<file path="config.mk">
export PLATFORM = asap7
export DESIGN_NAME = veri_risc_core_flat
export DESIGN_NICKNAME = d
export VERILOG_FILES = /design/src/rtl/veri_risc_core_if.sv /design/src/rtl/veri_risc_core.sv /design/src/flat_wrapper.sv
export SDC_FILE = /design/constraint.sdc
export NUM_CORES = 1
export LEC_CHECK = 0
export BUFFER_PORTS_ARGS = -buffer_cell BUFx2_ASAP7_75t_R
export CAP_MARGIN = 10
export CELL_PAD_IN_SITES_DETAIL_PLACEMENT = 0
export CELL_PAD_IN_SITES_GLOBAL_PLACEMENT = 1
export CORE_MARGIN = 1
export CORE_UTILIZATION = 40
export CORNER = WC
export CTS_BUF_LIST = BUFx16f_ASAP7_75t_R
export CTS_CLUSTER_SIZE = 14
export DETAILED_ROUTE_END_ITERATION = 16
export PLACE_DENSITY_LB_ADDON = 0.1
export SKIP_CTS_REPAIR_TIMING = 1
export SYNTH_ARGS = -nofsm -noshare
export SYNTH_HDL_FRONTEND = slang
export SYNTH_SLANG_ARGS = --single-unit
</file>
<file path="constraint.sdc">
# times in ps, capacitances in fF
create_clock -name clk -period 550 [get_ports clk]
set_input_delay 165 -clock clk [delete_from_list [all_inputs] [get_ports clk]]
set_output_delay 165 -clock clk [all_outputs]
set_load 10 [all_outputs]
</file>
<file path="src/rtl/veri_risc_core_if.sv">
// Memory bus between the accumulator core (master) and memory/fabric (slave).
// req/ack handshake; a transfer completes on the edge where req and ack are both high.
interface veri_risc_core_if #(
  parameter int DWIDTH = 8,
  parameter int AWIDTH = 5
) ();
  logic              mem_req;
  logic              mem_we;
  logic [AWIDTH-1:0] mem_addr;
  logic [DWIDTH-1:0] mem_wdata;
  logic [DWIDTH-1:0] mem_rdata;
  logic              mem_ack;

  modport master (
    output mem_req, mem_we, mem_addr, mem_wdata,
    input  mem_rdata, mem_ack
  );

  modport slave (
    input  mem_req, mem_we, mem_addr, mem_wdata,
    output mem_rdata, mem_ack
  );
endinterface

</file>
<file path="src/rtl/veri_risc_core.sv">
// Multi-cycle accumulator processor: FETCH/DECODE/EXEC/HALT over a handshaked bus,
// with resumable halt, sticky bus-timeout error and a retired-instruction counter.
module veri_risc_core #(
  parameter int DWIDTH    = 8,
  parameter int AWIDTH    = 5,
  parameter int RESET_PC  = 0,
  parameter int TIMEOUT   = 16,
  parameter int CNT_WIDTH = 16
) (
  input  logic                 clk,
  input  logic                 rst,
  input  logic                 go,
  veri_risc_core_if.master     bus,
  output logic                 halt,
  output logic                 bus_err,
  output logic [AWIDTH-1:0]    pc,
  output logic [DWIDTH-1:0]    ac,
  output logic [CNT_WIDTH-1:0] retired
);

  localparam int TW = (TIMEOUT > 1) ? $clog2(TIMEOUT) + 1 : 1;

  localparam logic [2:0] OP_HLT = 3'b000;
  localparam logic [2:0] OP_SKZ = 3'b001;
  localparam logic [2:0] OP_ADD = 3'b010;
  localparam logic [2:0] OP_AND = 3'b011;
  localparam logic [2:0] OP_XOR = 3'b100;
  localparam logic [2:0] OP_STO = 3'b110;
  localparam logic [2:0] OP_JMP = 3'b111;

  typedef enum logic [1:0] {S_FETCH, S_DECODE, S_EXEC, S_HALT} state_t;

  state_t                state_q, state_d;
  logic [AWIDTH-1:0]     pc_q, pc_d;
  logic [DWIDTH-1:0]     ac_q, ac_d;
  logic [DWIDTH-1:0]     ir_q, ir_d;
  logic [CNT_WIDTH-1:0]  ret_q, ret_d;
  logic                  halt_q, halt_d;
  logic                  err_q, err_d;
  logic                  req_q, req_d;
  logic                  we_q, we_d;
  logic [AWIDTH-1:0]     addr_q, addr_d;
  logic [DWIDTH-1:0]     wdata_q, wdata_d;
  logic [TW-1:0]         tmo_q, tmo_d;

  logic [2:0]            opcode;
  logic [AWIDTH-1:0]     opa;
  logic                  xfer;
  logic                  timed_out;

  function automatic logic [DWIDTH-1:0] alu(input logic [2:0] op,
                                            input logic [DWIDTH-1:0] a,
                                            input logic [DWIDTH-1:0] m);
    case (op)
      OP_ADD:  return a + m;
      OP_AND:  return a & m;
      OP_XOR:  return a ^ m;
      default: return m;
    endcase
  endfunction

  assign opcode    = ir_q[DWIDTH-1 -: 3];
  assign opa       = ir_q[AWIDTH-1:0];
  assign xfer      = req_q & bus.mem_ack;
  assign timed_out = (TIMEOUT > 0) && req_q && !bus.mem_ack && (tmo_q == TW'(TIMEOUT - 1));

  always_comb begin
    state_d = state_q;
    pc_d    = pc_q;
    ac_d    = ac_q;
    ir_d    = ir_q;
    ret_d   = ret_q;
    halt_d  = halt_q;
    err_d   = err_q;
    req_d   = req_q;
    we_d    = we_q;
    addr_d  = addr_q;
    wdata_d = wdata_q;
    // Wait counter restarts with every new request and only runs while stalled.
    tmo_d   = (TIMEOUT > 0 && req_q && !bus.mem_ack) ? tmo_q + 1'b1 : '0;

    case (state_q)
      S_FETCH: begin
        req_d  = 1'b1;
        we_d   = 1'b0;
        addr_d = pc_q;
        if (xfer) begin
          ir_d    = bus.mem_rdata;
          req_d   = 1'b0;
          state_d = S_DECODE;
        end
      end
      S_DECODE: begin
        pc_d    = pc_q + 1'b1;
        state_d = S_EXEC;
        // Outputs are registered, so the operand transfer is launched on entry to EXEC.
        if (opcode != OP_HLT && opcode != OP_SKZ && opcode != OP_JMP) begin
          req_d   = 1'b1;
          we_d    = (opcode == OP_STO);
          addr_d  = opa;
          wdata_d = ac_q;
        end
      end
      S_EXEC: begin
        case (opcode)
          OP_HLT: begin
            ret_d   = ret_q + 1'b1;
            halt_d  = 1'b1;
            state_d = S_HALT;
          end
          OP_SKZ: begin
            ret_d   = ret_q + 1'b1;
            if (ac_q == '0) pc_d = pc_q + 1'b1;
            req_d   = 1'b1;
            we_d    = 1'b0;
            addr_d  = pc_d;
            state_d = S_FETCH;
          end
          OP_JMP: begin
            ret_d   = ret_q + 1'b1;
            pc_d    = opa;
            req_d   = 1'b1;
            we_d    = 1'b0;
            addr_d  = opa;
            state_d = S_FETCH;
          end
          default: begin
            if (xfer) begin
              if (opcode != OP_STO) ac_d = alu(opcode, ac_q, bus.mem_rdata);
              ret_d   = ret_q + 1'b1;
              we_d    = 1'b0;
              addr_d  = pc_q;
              state_d = S_FETCH;
            end
          end
        endcase
      end
      S_HALT: begin
        if (go && !err_q) begin
          halt_d  = 1'b0;
          req_d   = 1'b1;
          we_d    = 1'b0;
          addr_d  = pc_q;
          state_d = S_FETCH;
        end
      end
      default: state_d = S_FETCH;
    endcase

    if (timed_out) begin
      req_d   = 1'b0;
      we_d    = 1'b0;
      err_d   = 1'b1;
      halt_d  = 1'b1;
      state_d = S_HALT;
    end
  end

  always_ff @(posedge clk or negedge rst) begin
    if (!rst) begin
      state_q <= S_FETCH;
      pc_q    <= AWIDTH'(RESET_PC);
      ac_q    <= '0;
      ir_q    <= '0;
      ret_q   <= '0;
      halt_q  <= 1'b0;
      err_q   <= 1'b0;
      req_q   <= 1'b0;
      we_q    <= 1'b0;
      addr_q  <= '0;
      wdata_q <= '0;
      tmo_q   <= '0;
    end else begin
      state_q <= state_d;
      pc_q    <= pc_d;
      ac_q    <= ac_d;
      ir_q    <= ir_d;
      ret_q   <= ret_d;
      halt_q  <= halt_d;
      err_q   <= err_d;
      req_q   <= req_d;
      we_q    <= we_d;
      addr_q  <= addr_d;
      wdata_q <= wdata_d;
      tmo_q   <= tmo_d;
    end
  end

  assign bus.mem_req   = req_q;
  assign bus.mem_we    = we_q;
  assign bus.mem_addr  = addr_q;
  assign bus.mem_wdata = wdata_q;
  assign halt          = halt_q;
  assign bus_err       = err_q;
  assign pc            = pc_q;
  assign ac            = ac_q;
  assign retired       = ret_q;

endmodule

</file>
<file path="src/flat_wrapper.sv">
// flat-port wrapper written by rule: the top's interface ports become plain ports
module veri_risc_core_flat 
#(
  parameter int DWIDTH    = 8,
  parameter int AWIDTH    = 5,
  parameter int RESET_PC  = 0,
  parameter int TIMEOUT   = 16,
  parameter int CNT_WIDTH = 16
)
  (clk, rst, go, halt, bus_err, pc, ac, retired, bus_mem_req, bus_mem_we, bus_mem_addr, bus_mem_wdata, bus_mem_rdata, bus_mem_ack);
  veri_risc_core_if #(.DWIDTH(DWIDTH), .AWIDTH(AWIDTH)) bus_i ();
  input  logic clk;
  input  logic rst;
  input  logic go;
  output logic halt;
  output logic bus_err;
  output logic [AWIDTH-1:0] pc;
  output logic [DWIDTH-1:0] ac;
  output logic [CNT_WIDTH-1:0] retired;
  output wire logic [$bits(bus_i.mem_req)-1:0] bus_mem_req;
  output wire logic [$bits(bus_i.mem_we)-1:0] bus_mem_we;
  output wire logic [$bits(bus_i.mem_addr)-1:0] bus_mem_addr;
  output wire logic [$bits(bus_i.mem_wdata)-1:0] bus_mem_wdata;
  input wire logic [$bits(bus_i.mem_rdata)-1:0] bus_mem_rdata;
  input wire logic [$bits(bus_i.mem_ack)-1:0] bus_mem_ack;
  assign bus_mem_req = bus_i.mem_req;
  assign bus_mem_we = bus_i.mem_we;
  assign bus_mem_addr = bus_i.mem_addr;
  assign bus_mem_wdata = bus_i.mem_wdata;
  assign bus_i.mem_rdata = bus_mem_rdata;
  assign bus_i.mem_ack = bus_mem_ack;
  veri_risc_core #(.DWIDTH(DWIDTH), .AWIDTH(AWIDTH), .RESET_PC(RESET_PC), .TIMEOUT(TIMEOUT), .CNT_WIDTH(CNT_WIDTH)) u_core (.clk(clk), .rst(rst), .go(go), .bus(bus_i), .halt(halt), .bus_err(bus_err), .pc(pc), .ac(ac), .retired(retired));
endmodule
</file>
After elaboration in Yosys (flattened, before gate mapping)
Index checks and enable logic that the tools add are counted.
Operators by class
  muxes and demuxes: 33
  bitwise gates (word level): 4
  add/subtract/negate cells: 4
  equality and inequality tests: 26
  reduce and logical (&&, ||, !) cells: 26
Operator list (number)
  2-to-1 mux 16 bit: 2
  2-to-1 mux 5 bit: 5
  case mux 8 bit (3 select lines): 1
  case mux 5 bit (2 select lines): 2
  case mux 5 bit (4 select lines): 1
  != test 3 x 1 -> 1 bit, second input constant: 6
  adder 16 x 1 -> 16 bit, second input constant: 1
  case mux 5 bit (3 select lines): 1
  AND reduction 4 bit: 3
  2-to-1 mux 1 bit: 11
  adder 5 x 1 -> 5 bit, second input constant: 2
  == test 3 bit, second input constant: 3
  AND reduction 3 bit: 3
  adder 8 bit: 1
  AND 8 bit: 1
  zero test 8 bit: 1
  2-to-1 mux 2 bit: 4
  case mux 1 bit (4 select lines): 2
  case mux 2 bit (4 select lines): 1
  AND reduction 2 bit: 4
  bitwise XOR 8 bit: 1
  == test 3 x 2 -> 1 bit, second input constant: 2
  != test 3 x 2 -> 1 bit, second input constant: 2
  != test 3 bit, second input constant: 2
  21 further kinds: 31
Storage, ports and cells
  input bits: 12
  logic and storage cells: 105
  flip-flop bits (word level): 61
  output and inout port bits: 46

Depth between registers and ports, before layout
Gate-level depths: netlist of run 1.
  depth in word-level cells: 6
  mapped depth: 10
  depth with buffers taken out: 10

Worst setup path before layout of run 1
OpenSTA, ideal clock, no wires.
  path kind: register to register
  start: register u_core.ac_q[1] (netlist: u_core.ac[1])
  end: register u_core.ac_q[6] (netlist: u_core.ac[6])
  cell stages (with the launch flop): 10
  path slack: -41.6 ps
  clock period less this slack: 591.6 ps
  path buffers: 0
  required time: 536.5 ps
  arrival: 578.1 ps
  path through: DFFASRHQNx1 INVx1 FAx1 INVx1 MAJx2 AOI221x1 OR3x1 AND4x1 AO221x1 AO22x1
Between the ends
  longest elaborated chain between the ends: 2
RTL lines
  start: declaration: line veri_risc_core.sv:35  | logic [DWIDTH-1:0] ac_q, ac_d;
  start signal: assignment: line veri_risc_core.sv:163  | ac_q <= '0;
  start signal: assignment: line veri_risc_core.sv:176  | ac_q <= ac_d;
  adder 8 bit: line veri_risc_core.sv:55  | OP_ADD: return a + m;
  case mux 8 bit (3 select lines): line veri_risc_core.sv:54  | case (op)
No other way between the ends.
A chain may end at the register's enable or synchronous reset.

Worst setup path after layout of run 1
  start: register u_core.ir_q[6]
  end: register u_core.addr_q[0] (netlist: u_core.bus.mem_addr[0])
Between the ends
  longest elaborated chain between the ends: 5
RTL lines
  start: declaration: line veri_risc_core.sv:36  | logic [DWIDTH-1:0] ir_q, ir_d;
  start signal: assignment: line veri_risc_core.sv:177  | ir_q <= ir_d;
  != test 3 x 1 -> 1 bit / nonzero test 3 bit (equally long branches): line veri_risc_core.sv:97  | if (opcode != OP_HLT && opcode != OP_SKZ && opcode != OP_JMP) begin
  logical AND 1 bit (2 in a row): line veri_risc_core.sv:97
  != test 2 x 1 -> 1 bit (no line)
  AND reduction 4 bit (no line)
  end signal: assignment: line veri_risc_core.sv:183  | addr_q <= addr_d;
  end: declaration: line veri_risc_core.sv:42  | logic [AWIDTH-1:0] addr_q, addr_d;
Parallel ways exist; a longest one is shown, timed or not.

==> reports/summary.txt, run 1 <==
STATUS
------------------------------------------------------------------------------------------
Outcome                                                                       complete, no violations

SETUP PATH
------------------------------------------------------------------------------------------
Buf+Inv Stages, Crit Path                                                                2
R2r worst-path depth                                                                     9
Crit path max-delay cell type                                                 DFFASRHQNx1_ASAP7_75t_R
Critical path launch point type                                                   register
Type of destination of the critical path                                          register
Internal reg-to-reg setup slack                                                      24 ps
Delay of the slowest cell on the worst path                                         100 ps
Highest fanout seen on the critical path                                                20
Class of the most critical setup path                                         register to register
Endpoint of the most critical register-to-register path                       u_core.bus.mem_addr[0]
Ordered list of cells on the worst path                                       BUFx2 > XOR2x2 > OAI21x1 > AO21x1 > AOI21x1 > AOI21x1 > BUFx2 > NAND2x1 > OA21x2
Critical path data arrival time                                                     558 ps
Reg2Reg Launch Point                                                          u_core.ir_q[6]
Top delay family on crit path                                                 compound AO/OA/AOI/OAI gates
CP required                                                                         582 ps

SYNTHESIS
------------------------------------------------------------------------------------------
Post-synthesis cell type count                                                          37
Synthesized area per cell                                                     0.1325 sq um
FF+latch count, synth                                                                   61
Gate count of the mapped netlist                                                       455
Count of synthesis-stage warnings from yosys                                             1
Cell Area, Synth                                                               60.30 sq um
Register area share after synthesis                                                 38.35%

ROUTING
------------------------------------------------------------------------------------------
Antenna-violating nets left                                                              0
DR WL/cell                                                                        2.001 um
Iteration count of the initial detailed-routing pass                                     4
Final WL                                                                          1.373 mm
# DRC                                                                                    0
Wire length on M3                                                                   692 um
Avg Vias per Cell                                                                    6.882
Wire length on M4                                                                    80 um
Iter 0 DRT Violations                                                                   76
WL M2                                                                               562 um
Detailed-route via count                                                              4721

FLOORPLAN
------------------------------------------------------------------------------------------
Num ports                                                                               58
Initial core utilization                                                            40.67%
Core Region                                                                    148.3 sq um
Floorplan row count                                                                     45
Width of the die                                                                  14.28 um
Die extent in y                                                                   14.28 um
Die Outline Area                                                               203.9 sq um

CTS
------------------------------------------------------------------------------------------
Clock network latency to the later pin of the worst-skew pair                        66 ps
Number of clock sinks                                                                   61
H-tree level count                                                                       3
Number of CTS-inserted buffers                                                           9
CTS tree                                                                             built
Clock edge transition at the registers on the reported setup and hold paths          15 ps
Maximum number of buffers from clock root to sink                                        2
Clock root buffer                                                             BUFx16f_ASAP7_75t_R

FINISH
------------------------------------------------------------------------------------------
Commonest cells after routing, fill and taps aside                            BUFx2_ASAP7_75t_R, INVx1_ASAP7_75t_R, DFFASRHQNx1_ASAP7_75t_R, TIEHIx1_ASAP7_75t_R, OA21x2_ASAP7_75t_R
Post-route non-filler standard cell count                                              686
Commonest non-fill, non-tap cell in the layout                                BUFx2_ASAP7_75t_R
Area added between synthesis and finish                                             22.56%
Inserted Diodes                                                                          0
Ratio of cells with drive above 1 in the final layout                               37.75%
Total number of nets in the final design                                               604

TIMING
------------------------------------------------------------------------------------------
RSZ-0062 raised after global routing                                                 false
Slew Limit Headroom                                                                 38.22%
Tightest Pin Transition                                                           197.7 ps
Final Hold Vio Count                                                                     0
Final slew viol count                                                                    0
Final min period                                                                  526.1 ps
Final number of setup-violating endpoints                                                0
Achievable clock frequency                                                       1.901 GHz
Clock tree skew after final layout                                                5.091 ps
Final period utilization                                                            95.66%
PnR worst setup slack                                                             23.89 ps

PLACE
------------------------------------------------------------------------------------------
Worst-case setup slack after placement                                           -35.06 ps
Total half-perimeter wirelength after legalization and detailed placement         1.036 mm
Weighted congestion reported at the end of routability-driven placement             0.5408
Count of buffers inserted at the top-level ports                                        57
Instance count after placement with tap cells included                                 670

POWER
------------------------------------------------------------------------------------------
VDD IR-drop max                                                                 0.001234 V
Cell area power density                                                       3115 nW/um^2
Post-layout power                                                              0.0002302 W
Leakage                                                                           959.1 nW

RUN
------------------------------------------------------------------------------------------
Max-cap check violation count                                                            0

MIN PATH
------------------------------------------------------------------------------------------
Min-Delay Path Class                                                          register to register
Min-delay src                                                                 u_core.bus.mem_addr[1]
Hold endpoint                                                                 u_core.bus.mem_addr[1]
Worst hold path cell count                                                               1

GLOBAL ROUTING
------------------------------------------------------------------------------------------
Maximum number of pins on one net before global-route repair                            40
Global-route wire length before repair                                            2.196 mm
Total global routing track utilization                                              8.350%
Number of global-route vias before repair                                             4329
GRT Residual Overflow                                                                    0

worst max path at each step:
stage | to | slack, ps | startpoint | cells past startpoint
floorplan | u_core.retired[13] | 2 | u_core.ir_q[7] | 8
global placement | u_core.ac[6] | -37 | bus_mem_rdata[0] | 10
detailed placement | u_core.ac[6] | -35 | bus_mem_rdata[0] | 10
CTS | u_core.retired[15] | 22 | u_core.ir_q[7] | 7
global route | u_core.ac[6] | 5 | u_core.ac[1] | 9
finish | u_core.bus.mem_addr[0] | 24 | u_core.ir_q[6] | 9
power breakdown:
part	total [W]	leakage, nW	internal, W	switching (W)
Combinational	0.0000148	740	0.00000502	0.00000901
Sequential	0.0000734	148	0.0000728	0.000000436
Clock	0.000142	71.1	0.0000914	0.0000506
Total	0.000230	959	0.000169	0.0000600
Yosys cell counts:
master	number	share of area, %
AND2x2_ASAP7_75t_R	21	3.0
AND3x1_ASAP7_75t_R	18	2.6
AND4x1_ASAP7_75t_R	4	0.68
AND5x1_ASAP7_75t_R	1	0.19
AO21x1_ASAP7_75t_R	37	5.4
AO221x1_ASAP7_75t_R	4	0.97
AO222x2_ASAP7_75t_R	1	0.29
AO22x1_ASAP7_75t_R	2	0.44
AO31x2_ASAP7_75t_R	2	0.77
AO32x1_ASAP7_75t_R	4	0.77
AOI211x1_ASAP7_75t_R	1	0.29
AOI21x1_ASAP7_75t_R	11	2.1
AOI221x1_ASAP7_75t_R	1	0.34
BUFx2_ASAP7_75t_R	23	2.8
BUFx3_ASAP7_75t_R	2	0.29
DFFASRHQNx1_ASAP7_75t_R	61	38
FAx1_ASAP7_75t_R	1	0.34
INVx1_ASAP7_75t_R	65	4.7
MAJx2_ASAP7_75t_R	2	0.44
NAND2x1_ASAP7_75t_R	19	2.8
NOR2x1_ASAP7_75t_R	17	2.5
NOR3x1_ASAP7_75t_R	1	0.27
OA211x2_ASAP7_75t_R	11	2.1
OA21x2_ASAP7_75t_R	44	7.4
OA222x2_ASAP7_75t_R	4	1.2
OA22x2_ASAP7_75t_R	4	0.97
OA31x2_ASAP7_75t_R	1	0.36
OAI21x1_ASAP7_75t_R	17	3.3
OAI22x1_ASAP7_75t_R	4	0.97
OR2x2_ASAP7_75t_R	7	1.0
OR3x1_ASAP7_75t_R	32	4.6
OR4x1_ASAP7_75t_R	6	1.0
OR5x1_ASAP7_75t_R	4	0.77
TIEHIx1_ASAP7_75t_R	1	0.073
XNOR2x1_ASAP7_75t_R	1	0.29
XNOR2x2_ASAP7_75t_R	18	4.8
XOR2x2_ASAP7_75t_R	3	0.80
cell type report:
class	instances	area, sq um
fillers	815	74.37
clock buffers	9	2.887
well taps	90	2.624
multi-input cells	303	32.44
flip-flops and latches	61	23.12
tie cells	61	2.668
clock inverters	7	0.5103
inverters	65	2.872
repair buffers	90	6.780
worst register-to-register path, stage delays in order (launching register included):
cell	delay, ps
DFFASRHQNx1_ASAP7_75t_R	100
BUFx2_ASAP7_75t_R	83
XOR2x2_ASAP7_75t_R	85
OAI21x1_ASAP7_75t_R	25
AO21x1_ASAP7_75t_R	41
AOI21x1_ASAP7_75t_R	29
AOI21x1_ASAP7_75t_R	30
BUFx2_ASAP7_75t_R	47
NAND2x1_ASAP7_75t_R	20
OA21x2_ASAP7_75t_R	32
routing by layer:
| metal | share of wire [%] | vias to the layer above | track usage [%] |
|---|---|---|---|
| M3 | 50 | 202 | 16.81 |
| M6 | 0 | 0 | 0 |
| M4 | 5.8 | 46 | 2.065 |
| M5 | 2.7 | 0 | 2.770 |
| M7 | 0 | - | 0 |
| M2 | 41 | 2694 | 19.02 |
| M1 | - | 1779 | - |
per-stage QoR:
step	area [sq um]	hold WS, ps	setup TNS, ps	utilization, %
after floorplan	62.96	80.67	0	-
after global placement	70.51	84.00	-43.35	47.55
after detailed placement	70.51	84.97	-45.88	47.55
after CTS	73.91	85.02	0	49.84
after global routing	73.91	88.65	0	49.84
final	73.91	84.84	0	49.84
flip-flops by register name (all words and copies together), names as in the netlist, 2 cells and up:
signal and flops:
u_core.retired 16, u_core.ac 8, u_core.bus.mem_wdata 8, u_core.ir_q 8
u_core.bus.mem_addr 5, u_core.pc 5, u_core.tmo_q 5, u_core.state_q 2
cell families after synthesis:
| logic type | synth area share, % |
|---|---|
| AO/OA/AOI/OAI | 27.68 |
| AND/OR/NAND/NOR | 19.46 |
| buffers and inverters | 7.785 |
| flip-flops | 38.35 |
| XOR/XNOR | 5.875 |
| adder cells (fa/ha/maj) | 0.7737 |
| other | 0.07253 |
Power figures use the tool's default switching activity.
==> inputs of run 2 (changes only) <==
- clock period: 550 -> 630 ps (I/O delays scaled with it)
==> run 2 against run 1 <==
Compared with the run above: final area shrank 1.8%; via count shrank 3.5%; count of clock-buffer cells in the layout is the same; critical path type unchanged; largest cell class unchanged.
==> reports/summary.txt, run 2 (synthesis results as in run 1) <==
STATUS
------------------------------------------------------------------------------------------
Outcome                                                                       complete, no violations

TIMING
------------------------------------------------------------------------------------------
Accumulated negative setup slack                                                      0 ps
Final slew viol count                                                                    0
Slew Limit Headroom                                                                 54.34%
Achievable clock frequency                                                       1.800 GHz
RSZ-0062 raised after global routing                                                 false
Final period utilization                                                            88.19%
Final number of setup-violating endpoints                                                0
Final Hold Vio Count                                                                     0
Clock tree skew after final layout                                                5.630 ps
Tightest Pin Transition                                                           146.1 ps
Final min period                                                                  555.6 ps

MIN PATH
------------------------------------------------------------------------------------------
Min-delay src                                                                 u_core.bus.mem_addr[1]
Min-Delay Path Class                                                          register to register
Worst hold path cell count                                                               1

ROUTING
------------------------------------------------------------------------------------------
Final WL                                                                          1.341 mm
Iteration count of the initial detailed-routing pass                                     4
Wire length on M4                                                                    81 um
Antenna-violating nets left                                                              0
Highest metal used                                                                      M5
WL M2                                                                               547 um
Detailed-route via count                                                              4555
# DRC                                                                                    0
DR WL/cell                                                                        2.004 um
Avg Vias per Cell                                                                    6.809
Wire length on M3                                                                   676 um
Iter 0 DRT Violations                                                                  113

POWER
------------------------------------------------------------------------------------------
Leakage                                                                           925.4 nW
Cell area power density                                                       2763 nW/um^2
VDD IR-drop max                                                                 0.001048 V

FINISH
------------------------------------------------------------------------------------------
Max reg flops                                                                           16
Total number of nets in the final design                                               587
Commonest cells after routing, fill and taps aside                            BUFx2_ASAP7_75t_R, INVx1_ASAP7_75t_R, DFFASRHQNx1_ASAP7_75t_R, TIEHIx1_ASAP7_75t_R, OA21x2_ASAP7_75t_R
Area added between synthesis and finish                                             20.31%
Commonest non-fill, non-tap cell in the layout                                BUFx2_ASAP7_75t_R
Ratio of cells with drive above 1 in the final layout                               35.58%
Final core utilization                                                              48.93%
Inserted Diodes                                                                          0

GLOBAL ROUTING
------------------------------------------------------------------------------------------
Global-route wire length before repair                                            2.160 mm
Number of global-route vias before repair                                             4344
Maximum number of pins on one net before global-route repair                            35
GRT Residual Overflow                                                                    0
Total global routing track utilization                                              8.215%

FLOORPLAN
------------------------------------------------------------------------------------------
Core Region                                                                    148.3 sq um
Die Outline Area                                                               203.9 sq um
Initial core utilization                                                            40.67%
Num ports                                                                               58
Width of the die                                                                  14.28 um
Die extent in y                                                                   14.28 um
Floorplan row count                                                                     45

CTS
------------------------------------------------------------------------------------------
Maximum number of buffers from clock root to sink                                        2
H-tree level count                                                                       3
Clock root buffer                                                             BUFx16f_ASAP7_75t_R
Number of CTS-inserted buffers                                                           9
Number of clock sinks                                                                   61
Clock edge transition at the registers on the reported setup and hold paths          14 ps
Clock network latency to the later pin of the worst-skew pair                        67 ps
CTS tree                                                                             built

SETUP PATH
------------------------------------------------------------------------------------------
Reg2Reg Launch Point                                                          u_core.ir_q[6]
Critical path data arrival time                                                     588 ps
Class of the most critical setup path                                         register to register
Critical path launch point type                                                   register
Start point of the critical path                                              u_core.ir_q[6]
Type of destination of the critical path                                          register
CP required                                                                         662 ps
Highest fanout seen on the critical path                                                 5
R2r worst-path depth                                                                     7

PLACE
------------------------------------------------------------------------------------------
Weighted congestion reported at the end of routability-driven placement             0.5316
Total half-perimeter wirelength after legalization and detailed placement         1.010 mm
Count of buffers inserted at the top-level ports                                        57

RUN
------------------------------------------------------------------------------------------
Max-cap check violation count                                                            0

-- run 2: worst paths after layout --
check,endpoint,slack [ps]
worst max register to register,u_core.retired[15],74
min in group asynchronous,u_core.pc[2],142
worst max-delay path,u_core.retired[15],74
worst min register to register,u_core.bus.mem_addr[1],85
max in group asynchronous,u_core.tmo_q[4],350
worst min-delay path,u_core.bus.mem_addr[1],85
-- run 2: where the power goes --
group / switching (W) / internal (W)
combinational: 0.00000771 / 0.00000410
sequential: 0.000000382 / 0.0000636
clock: 0.0000440 / 0.0000797
-- run 2: layer usage --
| layer | track usage, % | vias up |
|---|---|---|
| M4 | 2.792 | 39 |
| M7 | 0 | - |
| M2 | 18.39 | 2587 |
| M6 | 0 | 0 |
| M5 | 2.272 | 0 |
| M3 | 16.56 | 184 |
| M1 | - | 1745 |
-- run 2: layout make-up --
class	count	area, sq um
tie	61	2.668
fill	828	75.73
multi-input combinational	303	32.44
sequential	61	23.12
clock buffer	9	2.887
clock inverter	7	0.5103
timing repair buffer	73	5.453
inverter	65	2.843
tap	90	2.624
-- run 2: critical path, cell delays in order (launching register included) --
cell	delay [ps]
DFFASRHQNx1_ASAP7_75t_R	113
OR3x1_ASAP7_75t_R	60
OA211x2_ASAP7_75t_R	70
OR4x1_ASAP7_75t_R	66
OR4x1_ASAP7_75t_R	68
OR5x1_ASAP7_75t_R	86
NOR2x1_ASAP7_75t_R	23
XNOR2x2_ASAP7_75t_R	37
-- run 2: stage by stage --
step                 power [W]  hold WS (ps)  worst slack, ps  instances  instance area [sq um]
floorplan           0.00007333         80.67            38.37        515                  62.93
global placement    0.00007757         84.86            33.69        653                  69.15
detailed placement  0.00007765         85.24            29.96        653                  69.15
CTS                  0.0002020         85.26            74.09        669                  72.55
global route         0.0002065         87.32            58.68        669                  72.55
finish               0.0002005         84.60            74.42        669                  72.55
==> inputs of run 3 (changes only) <==
- clock period: 630 -> 700 ps (I/O delays scaled with it)
==> run 3 against run 2 <==
Compared with the run above: count of clock-buffer cells in the layout did not move; worst hold slack improved by 1.1 ps; global-route usage is essentially flat; non-clock buffer count is 9 lower; sequential share of layout area is 0.34 points higher; wire length is 1.1% higher.
==> reports/summary.txt, run 3 (synthesis results as in run 1) <==
ROUTING
------------------------------------------------------------------------------------------
Wire length on M4                                                                    79 um
Final WL                                                                          1.356 mm
WL M2                                                                               564 um
Iteration count of the initial detailed-routing pass                                     4
Avg Vias per Cell                                                                    6.929
# DRC                                                                                    0
DR WL/cell                                                                        2.055 um
Iter 0 DRT Violations                                                                  124
Detailed-route via count                                                              4573
Wire length on M3                                                                   677 um
Antenna-violating nets left                                                              0

SETUP PATH
------------------------------------------------------------------------------------------
Endpoint of the most critical register-to-register path                       u_core.retired[15]
Ordered list of cells on the worst path                                       BUFx2 > AND2x2 > FAx1 > INVx1 > MAJx2 > AOI221x1 > OR3x1 > AND4x1 > AO221x1 > AO22x1
Crit path max-delay cell type                                                 FAx1_ASAP7_75t_R
Reg2Reg Launch Point                                                          u_core.ir_q[6]
Class of the most critical setup path                                         input port to register
CP required                                                                         728 ps
Buf+Inv Stages, Crit Path                                                                2
Highest fanout seen on the critical path                                                 6
R2r worst-path depth                                                                     7
Critical path launch point type                                                 input port
Critical path data arrival time                                                     618 ps
Critical path depth                                                                     10
Type of destination of the critical path                                          register
Internal reg-to-reg setup slack                                                     119 ps
Top delay family on crit path                                                 simple AND/OR/NAND/NOR gates
Delay of the slowest cell on the worst path                                          61 ps

TIMING
------------------------------------------------------------------------------------------
Slew Limit Headroom                                                                 27.09%
Worst slack on hold paths                                                         85.66 ps
Final min period                                                                  590.5 ps
Final slew viol count                                                                    0
RSZ-0062 raised after global routing                                                 false
Tightest Pin Transition                                                           233.3 ps
Final period utilization                                                            84.36%
Final Hold Vio Count                                                                     0
Clock tree skew after final layout                                                4.454 ps
Accumulated negative setup slack                                                      0 ps
Final number of setup-violating endpoints                                                0
Achievable clock frequency                                                       1.693 GHz

POWER
------------------------------------------------------------------------------------------
Leakage                                                                           903.5 nW
VDD IR-drop max                                                                 0.001111 V
Cell area power density                                                       2505 nW/um^2

MIN PATH
------------------------------------------------------------------------------------------
Hold endpoint                                                                 u_core.bus.mem_addr[2]
Min-delay src                                                                 u_core.bus.mem_addr[2]
Min-Delay Path Class                                                          register to register
Worst hold path cell count                                                               1

GLOBAL ROUTING
------------------------------------------------------------------------------------------
GRT Residual Overflow                                                                    0
Total global routing track utilization                                              8.206%
Maximum number of pins on one net before global-route repair                            47
Global-route wire length before repair                                            2.158 mm
Number of global-route vias before repair                                             4220

RUN
------------------------------------------------------------------------------------------
Max-cap check violation count                                                            0

FLOORPLAN
------------------------------------------------------------------------------------------
Initial core utilization                                                            40.67%
Floorplan row count                                                                     45
Num ports                                                                               58
Core Region                                                                    148.3 sq um
Width of the die                                                                  14.28 um
Die Outline Area                                                               203.9 sq um
Die extent in y                                                                   14.28 um

FINISH
------------------------------------------------------------------------------------------
Inserted Diodes                                                                          0
Commonest cells after routing, fill and taps aside                            INVx1_ASAP7_75t_R, BUFx2_ASAP7_75t_R, DFFASRHQNx1_ASAP7_75t_R, TIEHIx1_ASAP7_75t_R, OA21x2_ASAP7_75t_R
Area added between synthesis and finish                                             19.05%
Commonest non-fill, non-tap cell in the layout                                INVx1_ASAP7_75t_R
Ratio of cells with drive above 1 in the final layout                               34.56%
Fill cell instance count of the final layout                                           819
Total number of nets in the final design                                               578
Max reg flops                                                                           16

CTS
------------------------------------------------------------------------------------------
Clock edge transition at the registers on the reported setup and hold paths          14 ps
H-tree level count                                                                       3
Maximum number of buffers from clock root to sink                                        2
Clock network latency to the later pin of the worst-skew pair                        64 ps
CTS tree                                                                             built
Clock root buffer                                                             BUFx16f_ASAP7_75t_R
Number of CTS-inserted buffers                                                           9
Number of clock sinks                                                                   61

PLACE
------------------------------------------------------------------------------------------
Weighted congestion reported at the end of routability-driven placement             0.5426
Count of buffers inserted at the top-level ports                                        57
Total half-perimeter wirelength after legalization and detailed placement         1.012 mm

STATUS
------------------------------------------------------------------------------------------
Outcome                                                                       complete, no violations

-- run 3: metal layers --
metal  share of wire, %  GRT usage (%)
M2                   42          19.05
M3                   50          16.43
M4                  5.8          2.046
M5                  2.6          2.451
M6                    0              0
M7                    0              0
-- run 3: worst max path at each step --
| stage | startpoint | to | slack (ps) |
|---|---|---|---|
| after global routing | bus_mem_rdata[0] | u_core.ac[6] | 90 |
| after floorplan | u_core.ac[1] | u_core.ac[6] | 108 |
| final | bus_mem_rdata[0] | u_core.ac[6] | 109 |
| after global placement | bus_mem_rdata[0] | u_core.ac[6] | 55 |
| after detailed placement | bus_mem_rdata[0] | u_core.ac[6] | 50 |
| after CTS | bus_mem_rdata[0] | u_core.ac[6] | 113 |
-- run 3: power by group --
group	internal [W]	switching, W
Clock	0.0000718	0.0000390
Combinational	0.00000359	0.00000698
Sequential	0.0000572	0.000000354
-- run 3: stage by stage --
stage | cell area [sq um] | std cells | total power [W] | utilization [%] | setup WS (ps)
finish | 71.79 | 660 | 0.0001799 | 48.42 | 109.5
global placement | 68.39 | 644 | 0.00006976 | 46.13 | 55.07
CTS | 71.79 | 660 | 0.0001814 | 48.42 | 113.1
global route | 71.79 | 660 | 0.0001857 | 48.42 | 90.16
detailed placement | 68.39 | 644 | 0.00006986 | 46.13 | 50.29
floorplan | 62.93 | 515 | 0.00006607 | - | 108.4
-- run 3: final cells by class --
cell class	count	area, sq um	share of cell area, %
Timing Repair Buffer	64	4.695	6.539
Tap cell	90	2.624	3.656
Multi-Input combinational cell	303	32.44	45.19
Clock buffer	9	2.887	4.021
Sequential cell	61	23.12	32.21
Tie cell	61	2.668	3.716
Clock inverter	7	0.5103	0.7108
Inverter	65	2.843	3.960
